[config.mk]
export PLATFORM = asap7
export DESIGN_NAME = mem_port_arbiter
export DESIGN_NICKNAME = d
export VERILOG_FILES = /design/src/rtl/mem_arb_pkg.sv /design/src/rtl/rr_pick2.sv /design/src/rtl/mem_port_arbiter.sv
export SDC_FILE = /design/constraint.sdc
export NUM_CORES = 1
export LEC_CHECK = 0
export BUFFER_PORTS_ARGS = -buffer_cell BUFx3_ASAP7_75t_R
export CORE_UTILIZATION = 50
export CORNER = WC
export CTS_CLUSTER_DIAMETER = 20
export DETAILED_ROUTE_END_ITERATION = 10
export GPL_ROUTABILITY_DRIVEN = 0
export PLACE_DENSITY = 0.85
export SLEW_MARGIN = 40
export SYNTH_ARGS = -nofsm -noshare
export SYNTH_HDL_FRONTEND = slang
export SYNTH_HIERARCHICAL = 1
export SYNTH_MINIMUM_KEEP_SIZE = 0
export SYNTH_SLANG_ARGS = --single-unit
[constraint.sdc]
# times in ps, capacitances in fF
create_clock -name clk -period 1790 [get_ports clk]
set_clock_uncertainty 20 [all_clocks]
set_input_delay 179 -clock clk [delete_from_list [all_inputs] [get_ports clk]]
set_output_delay 179 -clock clk [all_outputs]
set_load 10 [all_outputs]
[src/rtl/mem_arb_pkg.sv]
// mem_arb_pkg: shared types and constants for the memory port arbiter.
// Holds the FSM state encoding, requester ids and default bus widths.
package mem_arb_pkg;

    typedef enum logic [1:0] {
        IDLE = 2'd0,
        BUSY = 2'd1,
        DONE = 2'd2
    } arb_state_e;

    localparam logic REQ_IFETCH = 1'b0;
    localparam logic REQ_DATA   = 1'b1;

    localparam int DEF_AW = 32;
    localparam int DEF_DW = 32;

endpackage

[src/rtl/rr_pick2.sv]
// rr_pick2: two-way round-robin pick, purely combinational.
// On a tie the requester that was not served last wins.
module rr_pick2
    import mem_arb_pkg::*;
(
    input  logic req0,
    input  logic req1,
    input  logic last,
    output logic valid,
    output logic winner
);

    // Single requester takes the port; a tie flips away from the last winner.
    always_comb begin
        valid = req0 | req1;
        if (req0 && req1) begin
            winner = ~last;
        end else if (req1) begin
            winner = REQ_DATA;
        end else begin
            winner = REQ_IFETCH;
        end
    end

endmodule

[src/rtl/mem_port_arbiter.sv]
// mem_port_arbiter: shares one memory port between fetch and load/store.
// Optional busy-cycle watchdog is enabled by defining ARB_TIMEOUT_EN.
module mem_port_arbiter
    import mem_arb_pkg::*;
#(
    parameter int AW             = DEF_AW,
    parameter int DW             = DEF_DW,
    parameter int TIMEOUT_CYCLES = 16
) (
    input  logic          clk,
    input  logic          reset,
    input  logic          req0,
    input  logic          we0,
    input  logic [AW-1:0] addr0,
    input  logic [DW-1:0] wdata0,
    output logic          done0,
    input  logic          req1,
    input  logic          we1,
    input  logic [AW-1:0] addr1,
    input  logic [DW-1:0] wdata1,
    output logic          done1,
    output logic [DW-1:0] rdata,
    output logic          mem_req,
    output logic          mem_we,
    output logic [AW-1:0] mem_addr,
    output logic [DW-1:0] mem_wdata,
    input  logic [DW-1:0] mem_rdata,
    input  logic          mem_ack,
    output logic          gnt_sel,
    output logic          busy,
    output logic          err
);

    arb_state_e state, state_n;
    logic       last;
    logic       pick_valid;
    logic       pick_win;
    logic       grant;
    logic       ack_hit;
    logic       tmo_hit;
    logic       err_q;

    rr_pick2 u_pick (
        .req0   (req0),
        .req1   (req1),
        .last   (last),
        .valid  (pick_valid),
        .winner (pick_win)
    );

    assign grant   = (state == IDLE) && pick_valid;
    assign ack_hit = (state == BUSY) && mem_ack;

`ifdef ARB_TIMEOUT_EN
    localparam int CW = $clog2(TIMEOUT_CYCLES + 1);

    logic [CW-1:0] tmo_cnt;

    // A late ack on the final busy cycle still beats the watchdog.
    assign tmo_hit = (state == BUSY) && !mem_ack &&
                     (tmo_cnt == CW'(TIMEOUT_CYCLES - 1));

    // Count busy cycles; remember whether the transaction expired.
    always_ff @(posedge clk or posedge reset) begin
        if (reset) begin
            tmo_cnt <= '0;
            err_q   <= 1'b0;
        end else if (grant) begin
            tmo_cnt <= '0;
            err_q   <= 1'b0;
        end else if (state == BUSY) begin
            tmo_cnt <= tmo_cnt + 1'b1;
            if (tmo_hit) begin
                err_q <= 1'b1;
            end
        end
    end
`else
    assign tmo_hit = 1'b0;
    assign err_q   = 1'b0;
`endif

    // State register.
    always_ff @(posedge clk or posedge reset) begin
        if (reset) begin
            state <= IDLE;
        end else begin
            state <= state_n;
        end
    end

    // Next state and per-state status outputs; DONE never arbitrates.
    always_comb begin
        state_n = state;
        done0   = 1'b0;
        done1   = 1'b0;
        busy    = 1'b0;
        err     = 1'b0;
        unique case (state)
            IDLE: begin
                if (pick_valid) begin
                    state_n = BUSY;
                end
            end
            BUSY: begin
                busy = 1'b1;
                if (ack_hit || tmo_hit) begin
                    state_n = DONE;
                end
            end
            DONE: begin
                busy    = 1'b1;
                done0   = (gnt_sel == REQ_IFETCH);
                done1   = (gnt_sel == REQ_DATA);
                err     = err_q;
                state_n = IDLE;
            end
            default: begin
                state_n = IDLE;
            end
        endcase
    end

    // Latch the winner onto the memory side and capture the response.
    always_ff @(posedge clk or posedge reset) begin
        if (reset) begin
            mem_req   <= 1'b0;
            mem_we    <= 1'b0;
            mem_addr  <= '0;
            mem_wdata <= '0;
            gnt_sel   <= 1'b0;
            rdata     <= '0;
            last      <= REQ_DATA;
        end else if (grant) begin
            mem_req   <= 1'b1;
            gnt_sel   <= pick_win;
            last      <= pick_win;
            mem_we    <= pick_win ? we1 : we0;
            mem_addr  <= pick_win ? addr1 : addr0;
            mem_wdata <= pick_win ? wdata1 : wdata0;
        end else if (ack_hit) begin
            rdata   <= mem_rdata;
            mem_req <= 1'b0;
        end else if (tmo_hit) begin
            rdata   <= '0;
            mem_req <= 1'b0;
        end
    end

endmodule
==> impl_metrics.sql <==
INSERT INTO impl_metrics (metric_group, metric, value, unit) VALUES
('clock_tree', 'clk_transition_reported_paths', '46', 'ps'),
('finish', 'multi_input_gate_area', '29.3', 'um2'),
('yosys', 'synth.yosys.warnings', '33', ''),
('placed_design', 'pre_cts_slack', '1154', 'ps'),
('sta', 'setup_viol', '0', ''),
('finish', 'sequential_cell_area', '38.7', 'um2'),
('clock_tree', 'clock_tree.buffer_depth', '2', ''),
('finish', 'syn2layout_area_growth', '39.0', '%'),
('clock_tree', 'clkSinkCount', '102', ''),
('floorplan', 'design.die.area', '218', 'um2'),
('sta', 'finalHoldViolCount', '0', ''),
('sta', 'final_min_period_over_clock_period', '0.350', ''),
('worst_setup_path', 'critPathCaptureType', 'output pin', ''),
('floorplan', 'rows', '47', ''),
('finish', 'fill_cells', '868', ''),
('min_path', 'hp-start', 'mem_wdata[1]', ''),
('clock_tree', 'cts_tree', 'done', ''),
('sta', 'worst_path_setup_slack_after_routing', '1163', 'ps'),
('placed_design', 'dp_hpwl', '1.55', 'mm'),
('pwr', 'max_ir_drop_vdd', '0.000750', 'V'),
('worst_setup_path', 'worst-endpoint-arrival', '428', 'ps'),
('clock_tree', 'cts_hold_repair_buffers', '0', ''),
('routing', 'vias', '6578', ''),
('placed_design', 'placement.io_buffers', '268', ''),
('clock_tree', 'cts.repair_timing.setup_buffer_count', '0', ''),
('routing', 'dr.pass1.iters', '4', ''),
('yosys', 'yosys.area.top_type', 'DFFASRHQNx1_ASAP7_75t_R', ''),
('yosys', 'syn_inst', '626', ''),
('grt', 'use_m3', '0.195', ''),
('grt', 'grtUsagem4', '0.0491', ''),
('sta', 'final.hold.worst_slack', '62.2', 'ps'),
('placed_design', 'dpl-instance-area', '111', 'um2'),
('sta', 'fmax', '1600', 'MHz'),
('finish', 'antenna_cells', '0', ''),
('grt', 'global_route.peak_usage_layer', 'M2', ''),
('worst_setup_path', 'timing.critical_path.required', '1591', 'ps'),
('clock_tree', 'cts_buffers', '9', ''),
('pwr', 'power.density_cell_area', '3180', 'mW/mm2'),
('floorplan', 'floorplan.initialDensity', '0.505', ''),
('routing', 'drc', '0', ''),
('floorplan', 'coreArea', '162', 'um2'),
('yosys', 'synth.cell_area', '81.7', 'um2'),
('sta', 'relSlewSlack', '0.410', ''),
('grt', 'grt_first_pass_wirelength', '3.00', 'mm'),
('finish', 'final_layout_size_suffix_gt1_frac', '0.384', ''),
('pwr', 'leakage', '1.12', 'uW'),
('worst_setup_path', 'worstPathMaxFanout', '16', ''),
('yosys', 'synth.yosys.seq_area_share', '0.473', ''),
('status', 'status', 'finished, final reports clean', ''),
('routing', 'detail_route.wirelength', '1.95', 'mm'),
('clock_tree', 'cts.root.buffer_cell', 'BUFx4_ASAP7_75t_R', ''),
('job', 'drv_cap', '0', ''),
('clock_tree', 'ctsResizeCount', '0', ''),
('routing', 'postRouteAntennaNets', '0', ''),
('clock_tree', 'clk_latency', '97', 'ps'),
('clock_tree', 'cts-htree-levels', '3', ''),
('sta', 'total_negative_setup_slack', '0', 'ps'),
('routing', 'avgViaCountPerCell', '6.06', ''),
('sta', 'finalCriticalPeriod', '627', 'ps'),
('yosys', 'syn_avg_cell_area', '0.130', 'um2'),
('yosys', 'yosys_register_bits', '102', ''),
('floorplan', 'die-width', '14.8', 'um'),
('routing', 'drtIter0Drc', '160', ''),
('sta', 'worst_max_slew_pin_slew', '189', 'ps'),
('grt', 'gr-usage-all-layers', '0.109', ''),
('finish', 'design_area', '114', 'um2'),
('sta', 'report.final.slew_viol_count', '0', ''),
('sta', 'setup_repair_after_global_routing_missed_its_margin', 'no', ''),
('finish', 'final_nets', '1154', ''),
('min_path', 'hp-class', 'flop to flop', ''),
('worst_setup_path', 'cp-startpoint', 'state[1]', '');
## where the power goes
part / internal, uW / switching, uW / leakage (uW) / total [uW]
sequential: 93.2 / 20.1 / 0.270 / 114
combinational: 68.8 / 149 / 0.819 / 219
clock: 10.4 / 18.4 / 0.0274 / 28.8
## state kept, by name, indices dropped and copies added (netlist names)
signal and flops:
mem_addr 32, mem_wdata 32, rdata 32, state 2
gnt_sel 1, last 1, mem_req 1, mem_we 1
## cell usage in the layout, fill, tap and decap left out, types with 3 or more instances in the layout
cell                     instances
BUFx6f_ASAP7_75t_R               6
BUFx16f_ASAP7_75t_R              3
BUFx4_ASAP7_75t_R               11
INVx1_ASAP7_75t_R              201
NAND2x1_ASAP7_75t_R             66
BUFx3_ASAP7_75t_R              275
TIEHIx1_ASAP7_75t_R            102
BUFx2_ASAP7_75t_R                4
AND3x1_ASAP7_75t_R               3
INVx3_ASAP7_75t_R                3
OA211x2_ASAP7_75t_R             66
AOI21x1_ASAP7_75t_R            100
DFFASRHQNx1_ASAP7_75t_R        102
AND4x1_ASAP7_75t_R              32
## metrics by stage
| stage | power (uW) | cells | utilization |
|---|---|---|---|
| 3_5_place_dp | 333 | 1066 | 0.685 |
| 6_report | 361 | 1086 | 0.702 |
| 4_1_cts | 361 | 1082 | 0.697 |
| 3_3_place_gp | 328 | 1051 | 0.670 |
| 2_1_floorplan | 278 | 727 | - |
| 5_1_grt | 371 | 1086 | 0.702 |
## area by class of cell
cell class,instances,share of cell area
Timing Repair Buffer,295,0.242
Clock inverter,6,0.00642
Tap cell,94,0.0241
Clock buffer,10,0.00989
Sequential cell,102,0.341
Tie cell,103,0.0397
Inverter,203,0.0789
Multi-Input combinational cell,273,0.258
## path summary, 6_finish.rpt
| check | to | cells after the start |
|---|---|---|
| min | mem_wdata[1] | 1 |
| min in group asynchronous | mem_wdata[13] | 2 |
| max in group asynchronous | rdata[23] | 6 |
| max | done0 | 5 |
| min reg2reg | mem_wdata[1] | 1 |
| max reg2reg | mem_wdata[17] | 8 |
## critical path: stages (launching register included)
cell and delay [ps]:
DFFASRHQNx1_ASAP7_75t_R 108, BUFx2_ASAP7_75t_R 59, BUFx6f_ASAP7_75t_R 46, INVx1_ASAP7_75t_R 26
AND3x1_ASAP7_75t_R 41, BUFx3_ASAP7_75t_R 48
## per-layer routing
layer,routed length [um],vias up
M4,276,164
M1,-,2551
M2,627,3395
M3,851,468
M6,0,0
M7,0,-
M5,191,0
## kinds of logic (layout without fill, tap and decap cells)
logic type,count (synthesis),in the layout,synth area share
xor+xnor,1,1,0.00196
compound gates,167,167,0.238
flops,102,102,0.473
simple gates,105,105,0.119
other cells,2,103,0.00107
buf+inv,249,514,0.166
Power figures use the tool's default switching activity.
